===== src/rtl/interface_botoes_pkg.sv =====
// Shared constants for the button interface: note count, empty-note code
// and the note FSM state encoding.
package interface_botoes_pkg;

    localparam int NUM_NOTAS = 12;
    localparam int NUM_MENU  = 3;
    localparam int NUM_TECLAS = NUM_NOTAS + NUM_MENU;

    typedef logic [3:0] nota_code_t;

    localparam nota_code_t NOTA_NENHUMA = 4'h0;

    localparam logic [0:0] ST_IDLE = 1'b0;
    localparam logic [0:0] ST_HELD = 1'b1;

endpackage


===== src/rtl/interface_botoes_debouncer.sv =====
// One key channel: 2-flop synchronizer, stability counter, accepted level
// and a single-cycle pulse on each accepted rising edge.
module debouncer #(
    parameter int DEBOUNCE_CYCLES = 500000
) (
    input  logic clock,
    input  logic reset,
    input  logic raw,
    output logic stable,
    output logic rise
);

    localparam int CNT_W = $clog2(DEBOUNCE_CYCLES);
    localparam logic [CNT_W-1:0] CNT_LAST = CNT_W'(DEBOUNCE_CYCLES - 1);

    logic             sync_1;
    logic             sync_2;
    logic [CNT_W-1:0] cnt;

    always_ff @(posedge clock or posedge reset) begin
        if (reset) begin
            sync_1 <= 1'b0;
            sync_2 <= 1'b0;
            cnt    <= '0;
            stable <= 1'b0;
            rise   <= 1'b0;
        end else begin
            sync_1 <= raw;
            sync_2 <= sync_1;
            rise   <= 1'b0;
            // Any sample agreeing with the accepted level restarts the count,
            // so a glitch shorter than the window never gets through.
            if (sync_2 == stable) begin
                cnt <= '0;
            end else if (cnt == CNT_LAST) begin
                stable <= sync_2;
                rise   <= sync_2;
                cnt    <= '0;
            end else begin
                cnt <= cnt + 1'b1;
            end
        end
    end

endmodule


===== src/rtl/interface_botoes.sv =====
// Button front end: debounces 12 note keys and 3 menu keys, latches the
// lowest pressed note until it is released, and emits menu press pulses.
module interface_botoes
    import interface_botoes_pkg::*;
#(
    parameter int DEBOUNCE_CYCLES = 500000
) (
    input  logic        clock,
    input  logic        reset,
    input  logic [11:0] botoes,
    input  logic        right_arrow,
    input  logic        left_arrow,
    input  logic        enter,
    output logic [3:0]  botoes_encoded,
    output logic        right_arrow_pressed,
    output logic        left_arrow_pressed,
    output logic        enter_pressed,
    output logic        db_nota_travada
);

    logic [NUM_TECLAS-1:0] raw_all;
    logic [NUM_TECLAS-1:0] stable_all;
    logic [NUM_TECLAS-1:0] rise_all;

    assign raw_all = {enter, left_arrow, right_arrow, botoes};

    for (genvar i = 0; i < NUM_TECLAS; i++) begin : g_deb
        debouncer #(
            .DEBOUNCE_CYCLES(DEBOUNCE_CYCLES)
        ) u_deb (
            .clock (clock),
            .reset (reset),
            .raw   (raw_all[i]),
            .stable(stable_all[i]),
            .rise  (rise_all[i])
        );
    end

    logic [NUM_NOTAS-1:0] stable_notas;
    logic                 rise_right;
    logic                 rise_left;
    logic                 rise_enter;

    assign stable_notas = stable_all[NUM_NOTAS-1:0];
    assign rise_right   = rise_all[NUM_NOTAS];
    assign rise_left    = rise_all[NUM_NOTAS+1];
    assign rise_enter   = rise_all[NUM_NOTAS+2];

    // Note rise pulses and menu stable levels have no consumer here.
    logic unused_bits;
    assign unused_bits = ^{rise_all[NUM_NOTAS-1:0], stable_all[NUM_TECLAS-1:NUM_NOTAS]};

    // Lowest-index key wins when several notes are stable high.
    logic       any_nota;
    logic [3:0] first_idx;

    always_comb begin
        any_nota  = |stable_notas;
        first_idx = 4'd0;
        for (int i = NUM_NOTAS - 1; i >= 0; i--) begin
            if (stable_notas[i]) begin
                first_idx = 4'(i);
            end
        end
    end

    logic [0:0] state;
    logic [3:0] nota_idx;

    always_ff @(posedge clock or posedge reset) begin
        if (reset) begin
            state          <= ST_IDLE;
            nota_idx       <= 4'd0;
            botoes_encoded <= NOTA_NENHUMA;
        end else begin
            case (state)
                ST_IDLE: begin
                    if (any_nota) begin
                        nota_idx       <= first_idx;
                        botoes_encoded <= first_idx + 4'd1;
                        state          <= ST_HELD;
                    end else begin
                        botoes_encoded <= NOTA_NENHUMA;
                    end
                end
                ST_HELD: begin
                    // Only the latched key matters; others are re-evaluated in IDLE.
                    if (!stable_notas[nota_idx]) begin
                        botoes_encoded <= NOTA_NENHUMA;
                        state          <= ST_IDLE;
                    end
                end
                default: begin
                    botoes_encoded <= NOTA_NENHUMA;
                    state          <= ST_IDLE;
                end
            endcase
        end
    end

    assign db_nota_travada = (state == ST_HELD);

    // Simultaneous arrow edges are ambiguous, so neither is reported.
    assign right_arrow_pressed = rise_right & ~rise_left;
    assign left_arrow_pressed  = rise_left & ~rise_right;
    assign enter_pressed       = rise_enter;

endmodule


===== config.mk =====
export PLATFORM = ihp-sg13g2
export DESIGN_NAME = interface_botoes
export DESIGN_NICKNAME = d
export VERILOG_FILES = /design/src/rtl/interface_botoes_pkg.sv /design/src/rtl/interface_botoes_debouncer.sv /design/src/rtl/interface_botoes.sv
export SDC_FILE = /design/constraint.sdc
export NUM_CORES = 1
export LEC_CHECK = 0
export BUFFER_PORTS_ARGS = -buffer_cell sg13g2_buf_2
export CORE_MARGIN = 17
export CORE_UTILIZATION = 25
export CTS_BUF_LIST = sg13g2_buf_16
export DETAILED_ROUTE_END_ITERATION = 10
export SLEW_MARGIN = 20
export SYNTH_ARGS = -nofsm -noshare
export SYNTH_HDL_FRONTEND = slang
export SYNTH_SLANG_ARGS = --single-unit

===== constraint.sdc =====
create_clock -name clock -period 6 [get_ports clock]
set_input_delay 0.6 -clock clock [delete_from_list [all_inputs] [get_ports clock]]
set_output_delay 0.6 -clock clock [all_outputs]
set_load 0.02 [all_outputs]

---- Word level (Yosys, flattened, before mapping) ----
Cells that the tools add are included.
word-level totals
  bits in registers ....................... 342
  bits of input ports ..................... 17
  output and inout bits ................... 8
  logic and storage cells ................. 207
cells by class
  add/subtract/negate cells ............... 16
  $lt $le $gt $ge ......................... 1
  eq/ne operators ......................... 31
  mux-type cells .......................... 56
  bitwise operators ....................... 20
  reduce and logical (&&, ||, !) cells .... 17
operator list
  kind                   number
  $mux 19                30
  $add 19x1->19 const B  15
  $eq 19x19->1 const B   15
  $mux 4                 14
  $reduce_and 2->1       16
  $not 1->1              18
  $eq 1x1->1             15
  $reduce_or 12->1       1
  $mux 1                 9
  $pmux 4 s2             1
  $lt 4x5->1 const B     1
  $add 4x1->4 const B    1
  $bmux 1 s4             1
  $and 1x1->1            2
  $ne 2x2->1 const B     1
  $pmux 1 s2             1

---- Logic depth before layout (Yosys ltp) ----
Gate-level depths: netlist (run 1).
  depth in word-level cells ............... 15
  depth in mapped cells ................... 8
  mapped depth without buffers ............ 5

---- Cells and area by module ----
From an unflattened synthesis (run 1), not the netlist that was laid out.
second synthesis, totals
  cell total of the unflattened synthesis .. 1700
  area, all modules ....................... 31387.3 um^2
by module, submodules not included
  module            times used  cells each  area an instance (um^2)
  debouncer         15          108         2012.2
  interface_botoes  1           80          1204.8

---- Worst setup path after synthesis (run 1) ----
No wires, ideal clock.
  kind .................................... reg2reg
  start point ............................. register g_deb[1].u_deb.cnt[0]
  end point ............................... register g_deb[1].u_deb.cnt[17]
  setup time .............................. 0.125 ns
  arrival ................................. 1.059 ns
  data required time ...................... 5.875 ns
  path slack .............................. 4.816 ns
  stages on the path, launching flop included .. 8
  path buffers ............................ 2
  clock period less this slack ............ 1.184 ns
  cells stage by stage .................... dfrbpq_1 -> and4_1 -> buf_1 -> and4_1 -> buf_4 -> nand3_1 -> or3_1 -> a21oi_1
on the way
  cells in the longest elaborated chain, start to end .. 3
  elaborated cells on any way between the ends .. 4
  those cells by class .................... add/sub: 1; eq/ne: 1; mux: 2
ends and longest elaborated chain
  element                                               line                                                                RTL
  start, declared                                       interface_botoes_debouncer.sv:18                                    logic [CNT_W-1:0] cnt;
  start signal, assigned                                interface_botoes_debouncer.sv:40                                    cnt <= cnt + 1'b1;
  $add 19x1->19 / $eq 19x19->1 (equally long branches)  interface_botoes_debouncer.sv:40, interface_botoes_debouncer.sv:35
  $mux 19 (*)                                           interface_botoes_debouncer.sv:35                                    end else if (cnt == CNT_LAST) begin
  $mux 19 (*)                                           interface_botoes_debouncer.sv:33                                    if (sync_2 == stable) begin
Mark *: on every way between the ends. The rest lies on a longest branch, timed or not.
A chain may end at the register's enable or synchronous reset.

==> flow_summary.toml, run 1 <==
[layout]
layout-drive-gt1-share_pct = 5.51
utilization_pct = 27.4
final_cells = 1653
fin_area_um2 = 31900
diodes = 0
fillers = 7630
syn2layout_area_growth_pct = 8.74
multiInputGateArea_um2 = 11500
final_nets = 1666
regArea_um2 = 16800

[die]
die_y_um = 377
start_util_pct = 25.2
rows = 90
core_um2 = 116000
io-pin-count = 25
dieArea_um2 = 142000
dieWidth_um = 377
taps = 0

[global_routing]
grtUsagemetal4_pct = 0
top_usage_layer = "Metal2"
grt_pass1_vias = 11000
grt_max_degree = 9
grt_overflow = 0
use_metal2_pct = 9.08
antenna_found_initial = 0
grtUsagemetal3_pct = 5.86
grt_util_all_layers_pct = 3.66
grt_pass1_wl_um = 66400

[critical_path]
cp-start-kind = "input pin"
r2r_end = "g_deb[13].u_deb.cnt[16]"
critPathRequiredTime_ns = 6.09
end_kind = "asynchronous set/reset pin"
criticalPathCategory = "input pin to asynchronous set/reset pin"
r2r-start = "g_deb[13].u_deb.cnt[0]"
crit_arrival_ns = 1.90
reg2reg_slack_ns = 4.42
path_max_fanout = 8
r2r_cells = 5

[detailed_routing]
finalWirelength_um = 39800
ant_nets = 0
wl_per_cell_um = 24.1
vias = 10400
drtIter0Drc = 504
drc = 0
vias_per_cell = 6.31
drt-pass1-iter-count = 4

[clocking]
numCtsBuffers = 52
ctsResizeCount = 0
cts_tree = "done"
holdBufCountCts = 0
cts.reportedPaths.clkPinSlew_ns = 0.02
cts-root-buf = "buf_16"
clkLatencyLatePin_ns = 0.27
cts_max_path_buffers = 3
htreeDepth = 3
clkSinkCount = 342
cts_setup_buffers = 0

[sta]
drv_fanout = 0
slew-limit-headroom_pct = 86.0
period_share_pct = 30.1
max_slew.worst_pin.slew_ns = 0.351
final.setup.worst_slack_ns = 4.19
skew_ns = 0.00591
maxSlewViolCount = 0
finalCriticalPeriod_ns = 1.81
max_freq_mhz = 554
hold_viol = 0
setup_viol = 0
whs_ns = 0.191
rsz0062_at_grt = "false"
setup_tns_ns = 0

[placed_design]
dpl.hpwl_um = 28900
dpl.cell_count = 1595
io_buffers = 24
pre_cts_ws_ns = 3.84
placed_area_um2 = 29300
gp_congestion = 0.444

[power]
switchingPower_uw = 741
p_per_area_nw_per_um2 = 165
p_seq_share_pct = 59.6
swShare_pct = 14.1
irDropWorstVdd_v = 0.00333
p_int_mw = 4.53
combPwrFrac_pct = 1.6
clockPowerShare_pct = 38.9
power_leakage_nw = 5450
power.total_mw = 5.27

[synthesis]
yosysWarnings = 1
ys.flop_type = "dfrbpq_1"
ys_top_cells_by_area = "dfrbpq_1 57%, nor2_1 7.6%, xnor2_1 7.2%"
synth_top_cell_by_area = "dfrbpq_1"
synth_top_area_share_pct = 57.1
synth.cell_area_um2 = 29400
synth_seq_area_share_pct = 57.1
synth_fp_nets = 1614
yosysUniqueCellTypes = 32
avgSynthCellArea_um2 = 18.4
ys_seq_elements = 342
synthesis.instances = 1597

[worst_hold_path]
worstHoldPathType = "flip-flop to flip-flop"
hp-start = "g_deb[13].u_deb.sync_1"
whs_path_depth = 0
min_to = "g_deb[13].u_deb.sync_2"

[outcome]
status = "complete, no violations"

[job]
drv_cap = 0
[cell type report]
type	count	share of cell area, %
sequential	342	52.5
clock inverter	1	0.0227
inverter	58	0.995
timing repair buffer	98	2.36
clock buffer	57	8.10
multi-input combinational	1097	36.0
[flip-flops by register name, indices dropped and copies added, names as in the netlist]
| name | count |
|---|---|
| g_deb.u_deb.sync_1 | 15 |
| g_deb.u_deb.sync_2 | 15 |
| g_deb.u_deb.cnt | 285 |
| db_nota_travada | 1 |
| g_deb.u_deb.stable | 15 |
| botoes_encoded | 4 |
| nota_idx | 4 |
| g_deb.u_deb.rise | 3 |
[kinds of logic (layout without fill, tap and decap cells)]
| family | after synthesis | count (layout) | share of synthesized area, % |
|---|---|---|---|
| buf+inv | 158 | 214 | 3.75 |
| compound gates | 38 | 38 | 1.32 |
| mux | 15 | 15 | 1.13 |
| flops | 342 | 342 | 57.1 |
| simple gates | 769 | 769 | 23.1 |
| xor+xnor | 275 | 275 | 13.6 |
[power by group through the flow]
| stage | Combinational, mW | Sequential, mW | Clock [mW] |
|---|---|---|---|
| after floorplan | 0.0592 | 3.18 | 0 |
| after global placement | 0.0807 | 3.16 | 0 |
| after detailed placement | 0.0844 | 3.16 | 0 |
| after CTS | 0.0852 | 3.14 | 2.08 |
| after global routing | 0.0940 | 3.14 | 2.16 |
| final | 0.0828 | 3.14 | 2.05 |
[worst max-delay path, stage by stage]
cell	delay, ns
buf_2	0.06
inv_2	0.07
buf_1	0.17
buf_1	0.23
buf_1	0.24
buf_1	0.26
buf_1	0.26
[cell usage in the layout, fill, tap and decap left out]
cell type,n
nand2b_1,10
xnor2_1,146
a21oi_2,2
nor2_1,308
nor3_1,44
nor4_2,5
nor2b_1,7
dfrbpq_1,342
nand3_1,91
a21oi_1,12
or4_1,4
a221oi_1,1
and2_1,31
mux4_1,3
buf_1,74
and4_1,32
buf_2,24
or2_1,15
nand2_1,94
inv_2,2
and3_1,21
o21ai_1,16
inv_1,57
or3_1,6
nand3b_1,1
xor2_1,129
nor3_2,1
buf_16,57
nand4_1,57
a21o_1,7
nor4_1,42
mux2_1,12
[worst max-delay path by stage]
stage          start                endpoint  slack, ns  cells past startpoint
2_1_floorplan  reset       botoes_encoded[0]       2.29                      1
3_3_place_gp   reset  g_deb[5].u_deb.cnt[16]       3.88                      7
3_5_place_dp   reset   g_deb[5].u_deb.cnt[9]       3.84                      7
4_1_cts        reset   g_deb[5].u_deb.cnt[8]       4.16                      7
5_1_grt        reset   g_deb[5].u_deb.cnt[8]       4.06                      7
6_report       reset   g_deb[5].u_deb.cnt[8]       4.19                      7
[cells in the mapped netlist, drive strengths merged, types with 32 or more instances]
| master | instances |
|---|---|
| and4 | 32 |
| buf | 100 |
| dfrbpq | 342 |
| inv | 58 |
| nand2 | 94 |
| nand3 | 91 |
| nand4 | 57 |
| nor2 | 308 |
| nor3 | 45 |
| nor4 | 47 |
| xnor2 | 146 |
| xor2 | 129 |
[metal layers]
layer,vias up,routed length [um]
Metal1,5640,-
Metal2,4696,22200
Metal3,89,17100
Metal4,0,508
Metal5,-,0
Power figures use the tool's default switching activity.
==> inputs of run 2 (changes only) <==
- ABC_AREA: unset -> 1
- clock period: 6 -> 1.6 ns (I/O delays scaled with it)
==> run 2 against run 1 <==
Against the previous run:
- the flow now finishes with violations (negative setup slack)
- setup slack worse by 4.2 ns
- clock power rose to 3.8 times the previous value
- die area shrank 4.7%
- sequential cell count is the same
- critical endpoint is now g_deb[2].u_deb.cnt[16]
==> flow_summary.toml, run 2 <==
[critical_path]
criticalPathCategory = "flip-flop to flip-flop"
cp_slowest_cell = "dfrbpq_2"
r2r_end = "g_deb[2].u_deb.cnt[16]"
critPathRequiredTime_ns = 1.74
slowest_delay_ns = 0.19
r2r-start = "g_deb[2].u_deb.cnt[0]"
cp_common_cell = "nor3_2"
reg2reg_slack_ns = -0.04
cp-start-kind = "flip-flop"
cp_cell_sequence = "nand3_1, nor3_2, nand4_1, nor3_2, nand4_1, nor3_2, buf_2, nand2_2, xor2_1, nor2_1"
crit_arrival_ns = 1.78
end_kind = "flip-flop"
path_max_fanout = 4
r2r_cells = 10

[sta]
setup_viol = 5
max_slew.worst_pin.slew_ns = 0.246
hold_viol = 0
period_share_pct = 102
slew-limit-headroom_pct = 90.2
finalCriticalPeriod_ns = 1.64
max_freq_mhz = 610
final.setup.worst_slack_ns = -0.0396
maxSlewViolCount = 0
setup_tns_ns = -0.0953
rsz0062_at_grt = "true"
skew_ns = 0.00786
drv_fanout = 0

[synthesis]
synth_common_cells = "343 x nor2_1, 342 x dfrbpq_1, 266 x inv_1"
synth_comb_area_leader = "simple AND/OR/NAND/NOR gates"
synth_seq_area_share_pct = 60.2
synth_top_cell_by_area = "dfrbpq_1"
yosysWarnings = 1
synth_most_common_cell = "nor2_1"
synth-compound-area-share_pct = 1.63
synth.cell_area_um2 = 27800
ys.flop_type = "dfrbpq_1"
ys_seq_elements = 342
synthesis.instances = 1691
ys_top_cells_by_area = "dfrbpq_1 60%, nor2_1 8.9%, nor3_1 7.8%"
avgSynthCellArea_um2 = 16.5
yosysUniqueCellTypes = 25
synthSimpleGateAreaFrac_pct = 30.8
synth_top_area_share_pct = 60.2
synth-xor-area-share_pct = 0.939
synth_fp_nets = 1708
synthMuxAreaShare_pct = 0.782

[layout]
final_nets = 2012
diodes = 0
top_register = "g_deb.u_deb.cnt"
syn2layout_area_growth_pct = 17.7
layout_commonest_cell = "nor2_1"
fillers = 7162
final_cell_mix = "334 x nor2_1, 320 x dfrbpq_1, 261 x inv_1"
layout-drive-gt1-share_pct = 11.3
final_cells = 1999
largest_reg_flops = 285
fin_area_um2 = 32800

[placed_design]
dpl.cell_count = 1842
placed_area_um2 = 29000
dpl.hpwl_um = 29800
io_buffers = 24
gp_congestion = 0.449
pre_cts_ws_ns = -0.0352

[power]
power_leakage_nw = 4970
p_per_area_nw_per_um2 = 604
power.total_mw = 19.8
irDropWorstVdd_v = 0.00506

[die]
start_util_pct = 25.4
taps = 0
core_um2 = 110000
io-pin-count = 25
die_y_um = 368
rows = 87
dieArea_um2 = 135000
dieWidth_um = 368

[outcome]
status = "complete, but fails checks"
violations = "negative setup slack"

[detailed_routing]
wl_metal2_um = 23100
wl_per_cell_um = 20.8
drtIter0Drc = 562
drc = 0
vias = 11800
drt-pass1-iter-count = 4
finalWirelength_um = 41600
wl_metal3_um = 17700
wl_metal4_um = 817
ant_nets = 0
vias_per_cell = 5.93

[global_routing]
grt_pass1_wl_um = 68100
grt_util_all_layers_pct = 3.89
grt_pass1_vias = 11700
grt_max_degree = 9
antenna_found_initial = 0
grt_overflow = 0

[clocking]
clkSinkCount = 342
clkLatencyLatePin_ns = 0.28
numCtsBuffers = 52
cts_tree = "done"
cts_max_path_buffers = 3
cts-root-buf = "buf_16"
cts.reportedPaths.clkPinSlew_ns = 0.02
htreeDepth = 3

[job]
drv_cap = 0

[worst_hold_path]
worstHoldPathType = "input pin to asynchronous set/reset pin"
## run 2: layout make-up
type                       count  area (um2)  share of cell area (%)
timing repair buffer         267        2180                    6.65
inverter                     266        1470                    4.48
clock buffer                  57        2590                    7.89
sequential                   342       16800                    51.3
clock inverter                 1        7.26                  0.0222
multi-input combinational   1066        9720                    29.7
## run 2: worst max-delay path by stage
stage                               start                      to  depth (start not counted)  slack, ns
floorplan           g_deb[1].u_deb.cnt[0]  g_deb[1].u_deb.cnt[18]                         10       0.08
global placement    g_deb[8].u_deb.cnt[0]  g_deb[8].u_deb.cnt[18]                         15       0.03
detailed placement  g_deb[5].u_deb.cnt[0]  g_deb[5].u_deb.cnt[18]                          8      -0.04
CTS                 g_deb[2].u_deb.cnt[0]  g_deb[2].u_deb.cnt[18]                         10      0.006
global route        g_deb[2].u_deb.cnt[0]  g_deb[2].u_deb.cnt[16]                         10      -0.18
finish              g_deb[2].u_deb.cnt[0]  g_deb[2].u_deb.cnt[16]                         10      -0.04
## run 2: report_power, final
group / internal [mW] / switching [mW] / total, mW
logic: 0.117 / 0.238 / 0.355
registers: 11.7 / 0.0451 / 11.7
clock network: 5.18 / 2.52 / 7.71
total: 17.0 / 2.81 / 19.8
## run 2: per-layer routing
| metal | vias up | GRT usage, % | share of wire, % |
|---|---|---|---|
| Metal1 | 6404 | - | - |
| Metal2 | 5264 | 9.81 | 56 |
| Metal3 | 179 | 6.10 | 42 |
| Metal4 | 0 | 0.0372 | 2.0 |
| Metal5 | - | 0 | 0 |
## run 2: kinds of logic after synthesis
logic type | count (synthesis)
and+or+nand+nor | 987
DFF | 342
buffers and inverters | 283
AOI/OAI and AO/OA | 49
xor gates and xnor gates | 18
muxes | 12
## run 2: critical path, delay by kind of cell (launching register included)
family	cells	cell delay [ns]
flip-flops	1	0.19
AND/OR/NAND/NOR	8	1.07
XOR/XNOR	1	0.10
buffers and inverters	1	0.14
## run 2: repair_timing
action / 4_1_cts / 5_1_grt
pin swaps: 2 / 70
gates cloned: 0 / 0
hold buffers: 15 / 0
setup endpoints to repair: 3 / 51
setup buffers: 4 / 80
hold endpoints to repair: 15 / 0
resized for setup: 1 / 75
## run 2: metrics by stage
stage	hold WS (ns)	util (%)
after floorplan	0.184	-
after global placement	0.185	26.5
after detailed placement	0.184	26.5
after CTS	0.158	29.1
after global routing	0.153	29.9
final	0.189	29.9
